### src/rtl/pooled_feature_serializer.sv
// Buffers one pooled feature map per kernel from a lane-multiplexed input,
// then replays every map as one valid/ready pixel stream, channel-major and
// raster order within a channel.
module pooled_feature_serializer #(
    parameter int BitSize            = 32,
    parameter int NumberOfK          = 4,
    parameter int ProcessingElements = 2,
    parameter int PooledWidth        = 2,
    localparam int ChW               = (NumberOfK > 1) ? $clog2(NumberOfK) : 1
) (
    input  logic                                         clk,
    input  logic                                         res_n,
    input  logic [NumberOfK-1:0]                         in_valid,
    input  logic [ProcessingElements-1:0][BitSize-1:0]   in_data,
    output logic                                         in_ready,
    output logic                                         out_valid,
    input  logic                                         out_ready,
    output logic [BitSize-1:0]                           out_data,
    output logic [ChW-1:0]                               out_channel,
    output logic                                         out_last,
    output logic                                         out_done,
    output logic                                         overflow
);
    localparam int Depth = PooledWidth * PooledWidth;
    localparam int IdxW  = (Depth > 1) ? $clog2(Depth) : 1;
    localparam int CntW  = $clog2(Depth + 1);

    localparam logic [CntW-1:0] DepthC   = CntW'(Depth);
    localparam logic [IdxW-1:0] IdxLast  = IdxW'(Depth - 1);
    localparam logic [ChW-1:0]  ChLast   = ChW'(NumberOfK - 1);

    typedef enum logic [1:0] {S_COLLECT, S_DRAIN, S_DONE} state_t;

    state_t                          r_state;
    logic [BitSize-1:0]              r_mem [NumberOfK][Depth];
    logic [NumberOfK-1:0][CntW-1:0]  r_wcnt;
    logic [ChW-1:0]                  r_rch;
    logic [IdxW-1:0]                 r_ridx;
    logic                            r_overflow;

    logic [NumberOfK-1:0]            w_we;
    logic [NumberOfK-1:0]            w_drop;
    logic                            w_all_full;

    // Per-kernel write enables; anything valid but not written is a drop.
    always_comb begin
        w_we       = '0;
        w_all_full = 1'b1;
        for (int i = 0; i < NumberOfK; i++) begin
            w_we[i] = (r_state == S_COLLECT) && in_valid[i] && (r_wcnt[i] != DepthC);
            if (r_wcnt[i] != DepthC) w_all_full = 1'b0;
        end
        w_drop = in_valid & ~w_we;
    end

    // Pixel storage; contents are don't-care after reset, so no reset term.
    always_ff @(posedge clk) begin
        for (int i = 0; i < NumberOfK; i++) begin
            if (w_we[i]) r_mem[i][r_wcnt[i][IdxW-1:0]] <= in_data[i % ProcessingElements];
        end
    end

    // Collect/drain/done sequencing with write counters and read pointers.
    always_ff @(posedge clk or negedge res_n) begin
        if (!res_n) begin
            r_state    <= S_COLLECT;
            r_wcnt     <= '0;
            r_rch      <= '0;
            r_ridx     <= '0;
            r_overflow <= 1'b0;
        end else begin
            if (|w_drop) r_overflow <= 1'b1;
            case (r_state)
                S_COLLECT: begin
                    for (int i = 0; i < NumberOfK; i++) begin
                        if (w_we[i]) r_wcnt[i] <= r_wcnt[i] + CntW'(1);
                    end
                    // Decided on registered counts, so the transition costs one
                    // cycle after the final capture.
                    if (w_all_full) begin
                        r_state <= S_DRAIN;
                        r_rch   <= '0;
                        r_ridx  <= '0;
                    end
                end
                S_DRAIN: begin
                    if (out_ready) begin
                        if (r_ridx != IdxLast) begin
                            r_ridx <= r_ridx + IdxW'(1);
                        end else begin
                            r_ridx <= '0;
                            r_rch  <= r_rch + ChW'(1);
                            if (r_rch == ChLast) r_state <= S_DONE;
                        end
                    end
                end
                S_DONE: begin
                    r_wcnt  <= '0;
                    r_rch   <= '0;
                    r_ridx  <= '0;
                    r_state <= S_COLLECT;
                end
                default: r_state <= S_COLLECT;
            endcase
        end
    end

    // Outputs decode directly from registered state and pointers.
    assign in_ready    = (r_state == S_COLLECT);
    assign out_valid   = (r_state == S_DRAIN);
    assign out_data    = out_valid ? r_mem[r_rch][r_ridx] : '0;
    assign out_channel = out_valid ? r_rch : '0;
    assign out_last    = out_valid && (r_ridx == IdxLast);
    assign out_done    = (r_state == S_DONE);
    assign overflow    = r_overflow;

endmodule

### config.mk
export PLATFORM = asap7
export DESIGN_NAME = pooled_feature_serializer
export DESIGN_NICKNAME = d
export VERILOG_FILES = /design/src/rtl/pooled_feature_serializer.sv
export SDC_FILE = /design/constraint.sdc
export NUM_CORES = 1
export LEC_CHECK = 0
export BUFFER_PORTS_ARGS = -buffer_cell BUFx2_ASAP7_75t_R
export CORE_AREA = 1 1 35.4 35.6
export CORNER = WC
export CTS_BUF_LIST = BUFx4_ASAP7_75t_R
export CTS_CLUSTER_SIZE = 30
export DETAILED_ROUTE_END_ITERATION = 8
export DIE_AREA = 0 0 36.4 36.6
export SKIP_LAST_GASP = 1
export SYNTH_ARGS = -nofsm -noshare
export SYNTH_HDL_FRONTEND = slang
export SYNTH_SLANG_ARGS = --single-unit
### constraint.sdc
# times in ps, capacitances in fF
create_clock -name clk -period 470 [get_ports clk]
set_input_delay 23.5 -clock clk [delete_from_list [all_inputs] [get_ports clk]]
set_output_delay 23.5 -clock clk [all_outputs]
set_load 2 [all_outputs]
# Word level (Yosys, flattened, before mapping)
# Memories as Yosys holds them, arrays and structs flattened.
# Cells that the tools add are included.
totals:
  reg_bits: 19
  ram_bits: 512
  in_bits: 71
  output_inout_bits: 39
  wordCells: 114
  n_memories: 1
classes:
  addsub: 6
  magnitude_cmp: 9
  eq_ne: 17
  n_mux: 42
  bitwise: 7
  n_reduce_logical: 24
memory_table:
  columns: ["name", "depth", "width", "read_ports", "rd_ports_with_merged_regs", "wr", "line_no", "text"]
  rows:
  - ["r_mem", 4, 128, 1, 0, 4, "35", "logic [BitSize-1:0] r_mem [NumberOfK][Depth];"]
op_table:
  columns: ["op", "n"]
  rows:
  - ["$mux 128", 4]
  - ["$demux 32 s2", 4]
  - ["$mux 32", 7]
  - ["$bmux 32 s2", 1]
  - ["$pmux 12 s2", 1]
  - ["$mux 2", 10]
  - ["$ge 3x3->1 const B", 5]
  - ["$not 2->3", 5]
  - ["$ne 2x1->1 const B", 7]
  - ["$logic_and 1x1->1", 13]
  - ["$add 3x1->3 const B", 4]
  - ["$lt 3x1->1 const B", 4]
  - ["$mux 3", 4]
  - ["$ne 3x3->1 const B", 4]
  - ["$pmux 2 s3", 2]
  - ["$mux 1", 8]
  - ["$reduce_and 2->1", 4]
  - ["$reduce_and 4->1", 2]
  - ["$eq 2x2->1 const B", 3]
  - ["$add 2x1->2 const B", 2]
  - ["$and 4x4->4", 1]
  - ["$ne 2x2->1 const B", 2]
  - ["$not 4->4", 1]
  - ["$pmux 2 s2", 1]
  - ["6 further kinds", 6]

# Depth between registers and ports, before layout
# Gate-level depths: netlist (run 1).
logic_depth:
  depth_word: 7
  ltp_mapped: 9
  depth_no_buf: 6

# Least setup slack after synthesis (run 1)
# OpenSTA, ideal clock, no wires.
synth_path:
  kind: "flip-flop to output port"
  start: "register r_ridx[0]"
  end: "output port out_data[30]"
  arrival_ps: 396.7
  required_ps: 446.5
  slack_ps: 49.8
  path_stages_with_launch: 8
  path_buffers: 3
  cell_sequence: "DFFASRHQNx1 > BUFx12f > AND2x4 > BUFx2 > OA211x2 > OR4x1 > AO32x1 > BUFx3"
synth_via:
  elab_chain_cells: 5
synth_lines:
  columns: ["element", "line_no", "text"]
  rows:
  - ["from (decl)", "38", "logic [IdxW-1:0] r_ridx;"]
  - ["from (signal assigned)", "89", "r_ridx <= r_ridx + IdxW'(1);"]
  - ["$not 2->3 (not written as such)", "111", "assign out_data = out_valid ? r_mem[r_rch][r_ridx] : '0;"]
  - ["$bmux 32 s2", "111", null]
  - ["$mux 32 (not written as such) (2 in a row)", "111", null]
  - ["$mux 32", "111", null]
  - ["to (decl)", "18", "output logic [BitSize-1:0] out_data,"]
# Every way passes these cells. The select of a mux whose other input is x is not followed.

# Worst setup path after layout (run 1)
layout_path:
  start: "register r_rch[0]"
  end: "output port out_data[1]"
layout_via:
  elab_chain_cells: 5
layout_lines:
  columns: ["element", "line_no", "text"]
  rows:
  - ["from (decl)", "37", "logic [ChW-1:0] r_rch;"]
  - ["from (signal assigned)", "92", "r_rch <= r_rch + ChW'(1);"]
  - ["$mem_v2 4x128", null, null]
  - ["$bmux 32 s2", "111", null]
  - ["$mux 32 (not written as such) (2 in a row)", "111", null]
  - ["$mux 32", "111", null]
# Every way passes these cells. The select of a mux whose other input is x is not followed.

==> impl_metrics.ini, run 1 <==
[min_path]
min_to = r_mem[0][48]$_DFFE_PP_
holdPathStages = 6
worst_hold_path_type = in -> reg
hold_start = in_data[16]

[clocking]
cts_tree = built
clk-insertion-delay-late_ps = 167
clk_path_buf_depth = 3
clock_sinks = 531
root_buffer = BUFx4
clkTransAtPathRegs_ps = 28
htree_levels = 3
cts-buffers-inserted = 98

[yosys]
syn_avg_cell_area_um2 = 0.131
ys_seq_area_share_pct = 44.5
synth_warnings = 1
synthFlopType = DFFHQNx1
ys_async_sr_fraction_pct = 3.58
synth_seq_cells = 531
synthCells = 2690
yosysUniqueCellTypes = 31
synth_area_um2 = 352

[die]
start_util_pct = 29.9
die_h_um = 36.6
core.rowCount = 127
io-pin-count = 110
core_um2 = 1180
die_w_um = 36.4
fp.dieArea_um2 = 1330

[sta]
grt_setup_unrepaired = yes
setup_ws_ps = -181
tightest_slew_ps = 185
timing.final.crit_share_pct = 139
hold_viol_final = 0
finClkSkew_ps = 15.0
max_clock_freq_mhz = 1540
relSlewSlack_pct = 42.1
final-max-slew-violation-count = 0
layout_min_cycle_time_ps = 651
setup_viol = 33

[place]
numPortBuffers = 109
gp_congestion = 0.546
dp_hpwl_mm = 5.39
dp_slack_ps = -2.30
placed_area_um2 = 362

[worst_setup_path]
reg2reg_from = r_state[0]$_DFFE_PN0P_
start_kind = flip-flop
worstPathMaxFanout = 7
r2r_end = r_mem[2][70]$_DFFE_PP_
worst-r2r-cell-count = 7
crit_arrival_ps = 628
critPathCaptureType = output pin
worstSetupPathType = reg -> out
rrSetupSlack_ps = 2
cp.required_ps = 447
worstSetupStartpoint = r_rch[0]$_DFFE_PN0P_

[global_route]
grt_pass1_wl_mm = 13.2
grt_usage_pct = 7.94
grt_max_degree = 53
grt_pass1_vias = 23200
overflow = 0

[run_status]
failed_checks = setup timing
outcome = complete, but fails checks

[route]
drcViolationCount = 0
postRouteAntennaNets = 0
vias = 26200
wl_mm = 9.21
drtIter0Drc = 467
drtPass1Iterations = 4
wl_per_cell_um = 2.51
vias_per_cell = 7.14

[pwr]
power_density_nw_per_um2 = 15100
ir_worst_vdd_mv = 4.48
leakagePower_nw = 4930

[final_layout]
drive_gt1_share_pct = 35.0
nets = 3350
area_growth_pct = 19.4
fin_area_um2 = 420
antenna_cells = 0

[job]
drv_cap = 0
## power breakdown
group	leakage, nW	switching (W)	internal [W]
logic	3070	0.00135	0.00170
registers	1600	0.000385	0.00206
clock network	260	0.000398	0.000439
## layout by cell type, fill, tap and decap left out, types with 11 or more instances in the layout
master / n
AND2x2: 131
AND3x1: 22
AO21x1: 649
AO22x1: 11
AO32x1: 32
AOI22x1: 65
BUFx12f: 36
BUFx2: 534
BUFx3: 52
BUFx4: 152
BUFx5: 17
BUFx6f: 43
DFFASRHQNx1: 19
DFFHQNx1: 512
INVx1: 148
INVx2: 28
NAND2x1: 125
NOR2x1: 519
OA211x2: 132
OA21x2: 12
OR4x1: 35
TIEHIx1: 19
## cell families after synthesis
logic type             share of synthesized area (%)
buffers and inverters                           8.63
and+or+nand+nor                                 21.7
other                                         0.0124
DFF                                             44.5
AOI/OAI and AO/OA                               25.2
## layout make-up
class / instances / area (um2)
tap: 318 / 9.27
fill: 5645 / 757
clock inverter: 26 / 1.60
sequential: 531 / 157
timing repair inverter: 7 / 0.904
tie: 19 / 0.831
multi-input combinational: 1766 / 165
clock buffer: 145 / 14.8
timing repair buffer: 701 / 63.8
inverter: 155 / 7.12
## synth_stat cells, types with 4 or more instances
cell type / n / area (um2)
AND2x2: 131 / 11.5
AND3x1: 23 / 2.01
AND4x1: 8 / 0.816
AO21x1: 649 / 56.8
AO22x1: 11 / 1.44
AO32x1: 32 / 3.73
AOI22x1: 65 / 9.48
BUFx12f: 21 / 5.51
BUFx2: 119 / 8.68
BUFx3: 84 / 7.35
BUFx6f: 13 / 1.90
DFFASRHQNx1: 19 / 7.20
DFFHQNx1: 512 / 149
INVx1: 151 / 6.60
NAND2x1: 130 / 11.4
NOR2x1: 519 / 45.4
OA211x2: 132 / 15.4
OA21x2: 12 / 1.22
OAI21x1: 6 / 0.700
OR3x1: 4 / 0.350
OR4x1: 35 / 3.57
## sequential cells by signal, indices dropped and copies added, names as in the netlist
| signal | cells |
|---|---|
| overflow | 1 |
| r_mem | 512 |
| r_rch | 2 |
| r_ridx | 2 |
| r_state | 2 |
| r_wcnt | 12 |
## per-stage QoR
step                      power, W  TNS, ps  hold slack [ps]  util (%)  instances
final                      0.00633    -5626             15.0      35.7       3668
after global routing       0.00657    -7015            0.570      35.7       3668
after CTS                  0.00617    -5923            0.140      34.7       3567
after detailed placement   0.00513    -3.16             55.8      30.7       3043
after global placement     0.00513    -1.57             55.8      30.7       3043
after floorplan            0.00480        0            -4.75         -       2708
## how the worst max path moves through the flow
stage,to,slack [ps],cells past startpoint
after floorplan,out_data[30],50,7
after global placement,out_data[2],-1,7
after detailed placement,out_data[16],-2,8
after CTS,out_data[25],-189,8
after global routing,out_data[0],-215,9
final,out_data[1],-181,9
## critical path: stages (launching register included)
cell and delay, ps:
DFFASRHQNx1 101, BUFx10 52, BUFx12f 34, INVx13 16, BUFx12f 26, NAND2x2 10, OA211x2 54, OR4x1 57
AO32x1 64, BUFx3 42
## layer usage
metal  part of all wire [%]  GRT usage, %  wire, um
M2                       42          19.9      3860
M3                       47          15.6      4310
M4                      9.1          1.82       841
M5                      2.1          1.43       193
M6                    0.011             0         1
M7                        0             0         0
## timing repair
| action | 4_1_cts | 5_1_grt |
|---|---|---|
| resized for setup | 79 | 98 |
| endpoints found under the setup margin | 37 | 47 |
| gates cloned | 4 | 19 |
| pin swaps | 2 | 30 |
| hold endpoints to repair | 550 | 187 |
| setup buffers | 27 | 43 |
| hold buffers | 322 | 40 |
(Power assumes the default switching activity.)
==> run 2, diff against run 1 <==
- CORE_AREA: 1 1 35.4 35.6 -> 0.8 0.8 35.2 35.4
- DIE_AREA: 0 0 36.4 36.6 -> 0 0 36 36.2
==> impl_metrics.ini, run 2 (synthesis results as in run 1) <==
[clocking]
clkTransAtPathRegs_ps = 28
root_buffer = BUFx4
cts-buffers-inserted = 96
htree_levels = 3
cts_tree = built
clock_sinks = 531
clk_path_buf_depth = 3
clk-insertion-delay-late_ps = 164

[sta]
tns_ps = -5279
hold_viol_final = 0
setup_ws_ps = -174
final-max-slew-violation-count = 0
finClkSkew_ps = 13.3
grt_setup_unrepaired = yes
tightest_slew_ps = 156
relSlewSlack_pct = 51.3
max_clock_freq_mhz = 1550
timing.final.crit_share_pct = 137
setup_viol = 35
layout_min_cycle_time_ps = 644

[die]
fp.dieArea_um2 = 1300
start_util_pct = 29.6
io-pin-count = 110
die_w_um = 36
core_um2 = 1190
core.rowCount = 128
die_h_um = 36.2

[final_layout]
nets = 3298
final_common_cell = AO21x1
fin_util_pct = 35.0
largest_register_ffs = 512
fillCellCount = 5646
antenna_cells = 0
drive_gt1_share_pct = 34.2
area_growth_pct = 18.0
mostFrequentLayoutCells = AO21x1 (649), NOR2x1 (517), DFFHQNx1 (512)

[global_route]
grt_pass1_wl_mm = 13.3
overflow = 0
grt_max_degree = 46
grt_pass1_vias = 23200
grt_usage_pct = 8.12

[worst_setup_path]
critPathCaptureType = output pin
worstPathMaxFanout = 12
worstSetupPathType = reg -> out
cp_slowest_cell = DFFASRHQNx1
critPathBufInv = 5
start_kind = flip-flop
max_stage_delay_ps = 102
path_cells = BUFx6f, INVx13, BUFx6f, BUFx12f, NAND2x1, OA211x2, OR4x1, AO32x1, BUFx3
crit_family = buffers and inverters
crit_arrival_ps = 621
cp.required_ps = 447
timing.critical_path.mode_cell = BUFx6f

[pwr]
leakagePower_nw = 4860
ir_worst_vdd_mv = 4.80
power_density_nw_per_um2 = 15100

[run_status]
outcome = complete, but fails checks
failed_checks = setup timing

[route]
postRouteAntennaNets = 0
wl_mm = 9.08
drtPass1Iterations = 4
drcViolationCount = 0
wl_per_cell_um = 2.51
vias = 25900
drtIter0Drc = 545
vias_per_cell = 7.16

[place]
numPortBuffers = 109
gp_congestion = 0.540
dp_hpwl_mm = 5.47

[job]
drv_cap = 0

[min_path]
worst_hold_path_type = in -> async
[run 2: cell count changes in the layout (fill, tap and decap cells not counted), moves of 3 or more]
cell	before	now
BUFx2	534	502
BUFx12f	36	26
BUFx5	17	10
INVx2	28	23
BUFx4	152	148
BUFx8	0	4
INVx3	3	7
AND3x2	0	3
BUFx3	52	55
[run 2: through the flow]
step           total power, W  hold WS (ps)  std cells  setup slack [ps]  instance area, um2
2_1_floorplan         0.00480         -4.75       2708              49.8                 353
3_3_place_gp          0.00512          56.7       3056             -15.4                 362
3_5_place_dp          0.00513          56.4       3056             -11.5                 362
4_1_cts               0.00619        0.0276       3587              -180                 411
5_1_grt               0.00649         0.299       3622              -203                 415
6_report              0.00626          14.3       3622              -174                 415
[run 2: final cells by class]
cell class	instances	area (um2)	share of cell area, %
repair buffers	656	59.2	14.2
tie cells	19	0.831	0.200
multi-input cells	1767	166	39.9
flip-flops and latches	531	157	37.7
well taps	321	9.36	2.25
repair inverters	1	0.117	0.0281
inverters	155	7.09	1.71
clock buffers	146	14.9	3.59
clock inverters	26	1.59	0.383
[run 2: routing by layer]
layer	track usage (%)	up-vias	share of wire, %	wire length, um
M6	0	0	0.033	3
M5	1.46	2	2.1	194
M1	-	10100	-	-
M7	0	-	0	0
M3	16.0	1296	46	4200
M4	1.68	198	8.7	787
M2	20.4	14300	43	3900
[run 2: final timing paths]
check                                       start                     end  slack [ps]  cells after the start
min in group clk                      in_data[24]  r_mem[0][88]$_DFFE_PP_          14                      6
min                                         res_n    overflow$_DFFE_PN0P_          14                      7
min reg2reg                 r_ridx[1]$_DFFE_PN0P_   r_ridx[1]$_DFFE_PN0P_         103                      1
max reg2reg                r_state[0]$_DFFE_PN0P_  r_mem[2][50]$_DFFE_PP_          12                      8
max                          r_rch[0]$_DFFE_PN0P_            out_data[30]        -174                      9
max in group asynchronous                   res_n   r_ridx[1]$_DFFE_PN0P_         409                      7
[run 2: power by group]
part           leakage, nW  switching [W]  total [W]  internal [W]
clock network          261       0.000397   0.000839      0.000442
logic                 3000        0.00133    0.00298       0.00164
registers             1600       0.000382    0.00244       0.00206
[run 2: worst register-to-register path: cells and delay by family, from the launching register on]
kind	cells	stage delay, ps
buffers and inverters	4	169
AND/OR/NAND/NOR	3	147
flip-flops	1	96
AO/OA/AOI/OAI	1	37
[run 2: what timing repair did]
action | in CTS | in global routing
endpoints found under the setup margin | 37 | 98
endpoints found under the hold margin | 550 | 23
cloned | 10 | 7
pin swaps | 13 | 4
hold buffers | 329 | 6
setup buffers | 21 | 25
resized for setup | 104 | 57
==> run 3, diff against run 2 <==
- TNS_END_PERCENT: not set -> 1
==> impl_metrics.ini, run 3 (synthesis results as in run 1) <==
[pwr]
intPower_w = 0.00411
power_density_nw_per_um2 = 15100
leakagePower_nw = 4750
power_switching_w = 0.00210
combPwrFrac_pct = 47.2
p_sw_share_pct = 33.7
ir_worst_vdd_mv = 4.61
p_clk_share_pct = 13.5
seqPwrFrac_pct = 39.3

[die]
die_w_um = 36
io-pin-count = 110
start_util_pct = 29.6
core_um2 = 1190
fp.dieArea_um2 = 1300
die_h_um = 36.2
core.rowCount = 128

[clocking]
clk_path_buf_depth = 3
root_buffer = BUFx4
clock_sinks = 531
cts-buffers-inserted = 96
clk-insertion-delay-late_ps = 163
cts_tree = built
clkTransAtPathRegs_ps = 28
htree_levels = 3

[place]
dp_slack_ps = -11.5
dp_hpwl_mm = 5.47
placed_area_um2 = 362
dp.cells = 3056
numPortBuffers = 109
gp_congestion = 0.540

[final_layout]
final_common_cell = AO21x1
largest_register_ffs = 512
drive_gt1_share_pct = 33.5
antenna_cells = 0
fin_area_um2 = 412
finalNonFillerCells = 3606
mostFrequentLayoutCells = AO21x1 (649), NOR2x1 (519), BUFx2 (512), DFFHQNx1 (512), INVx1 (151)
nets = 3282
area_growth_pct = 17.0

[sta]
hold_viol_final = 0
relSlewSlack_pct = 45.2
setup_ws_ps = -174
final-max-slew-violation-count = 0
grt_setup_unrepaired = yes
timing.final.crit_share_pct = 137
max_clock_freq_mhz = 1550
setup_viol = 36
tns_ps = -5432
tightest_slew_ps = 175
finClkSkew_ps = 12.6
layout_min_cycle_time_ps = 644

[route]
vias_per_cell = 7.18
drtIter0Drc = 489
drcViolationCount = 0
wl_mm = 9.01
drtPass1Iterations = 4
wl_per_cell_um = 2.50
vias = 25900
postRouteAntennaNets = 0

[run_status]
outcome = complete, but fails checks
failed_checks = setup timing

[worst_setup_path]
worstSetupPathType = reg -> out
cp-endpoint = out_data[31]
worstPathMaxFanout = 8
crit_arrival_ps = 621
critPathCaptureType = output pin
r2r_end = r_mem[0][48]$_DFFE_PP_
worstSetupStartpoint = r_rch[0]$_DFFE_PN0P_
cp.required_ps = 447
rrSetupSlack_ps = 3
start_kind = flip-flop
reg2reg_from = r_wcnt[1]$_DFFE_PN0P_
path_depth = 9
crit_family = buffers and inverters
worst-r2r-cell-count = 6
cp_slowest_cell = DFFASRHQNx1
path_cells = BUFx6f, INVx13, BUFx12f, BUFx12f, BUFx6f, OA211x2, OR4x1, AO32x1, BUFx3
critPathBufInv = 6
max_stage_delay_ps = 96

[global_route]
overflow = 0
grt_max_degree = 46
grt_pass1_vias = 23200
grt_pass1_wl_mm = 13.3
grt_usage_pct = 8.10

[job]
drv_cap = 0

[min_path]
worst_hold_path_type = in -> async
[run 3: repair_timing]
action,in CTS,in global routing
pin swaps,6,0
hold buffers,342,6
cloned,8,4
resized for setup,67,23
setup endpoints to repair,37,77
setup buffers,13,6
endpoints found under the hold margin,550,23
[run 3: routing by layer]
metal / track usage, % / share of wire, % / up-vias / wire, um
M4: 1.67 / 8.2 / 190 / 741
M5: 1.46 / 2.2 / 2 / 194
M2: 20.4 / 43 / 14300 / 3900
M3: 15.9 / 46 / 1290 / 4170
M7: 0 / 0 / - / 0
M1: - / - / 10100 / -
M6: 0 / 0 / 0 / 0
[run 3: worst reg2reg max path: stages, from the launching register on]
cell,delay [ps]
DFFASRHQNx1,122
INVx1,32
OA211x2,49
AND3x1,97
BUFx5,90
NOR2x1,32
AO21x1,35
[run 3: how the worst min path moves through the flow]
stage | startpoint | to | slack, ps | depth (start not counted)
4_1_cts | in_valid[3] | r_wcnt[11]$_DFFE_PN0P_ | 0.06 | 7
3_5_place_dp | res_n | overflow$_DFFE_PN0P_ | 56 | 1
3_3_place_gp | res_n | r_wcnt[5]$_DFFE_PN0P_ | 57 | 1
5_1_grt | in_data[62] | r_mem[3][62]$_DFFE_PP_ | 0.8 | 6
2_1_floorplan | res_n | overflow$_DFFE_PN0P_ | -5 | 0
6_report | res_n | overflow$_DFFE_PN0P_ | 13 | 7
[run 3: cell type report]
class / count / area [um2]
well taps: 321 / 9.36
clock buffers: 146 / 14.9
clock inverters: 26 / 1.59
flip-flops and latches: 531 / 157
repair buffers: 641 / 56.4
inverters: 155 / 7.03
tie cells: 19 / 0.831
repair inverters: 1 / 0.146
multi-input cells: 1766 / 165
fillers: 5674 / 775
[run 3: power by group through the flow]
stage	sequential [W]	clock (W)	combinational, W
CTS	0.00244	0.000849	0.00289
global route	0.00247	0.000893	0.00308
finish	0.00244	0.000839	0.00294
detailed placement	0.00248	0	0.00265
floorplan	0.00244	0	0.00236
global placement	0.00248	0	0.00264
[run 3: metrics by stage]
step           hold WS (ps)  utilization [%]  total power, W
3_5_place_dp           56.4             30.5         0.00513
6_report               12.7             34.7         0.00622
2_1_floorplan         -4.75                -         0.00480
5_1_grt               0.786             34.7         0.00644
3_3_place_gp           56.7             30.5         0.00512
4_1_cts              0.0632             34.5         0.00618
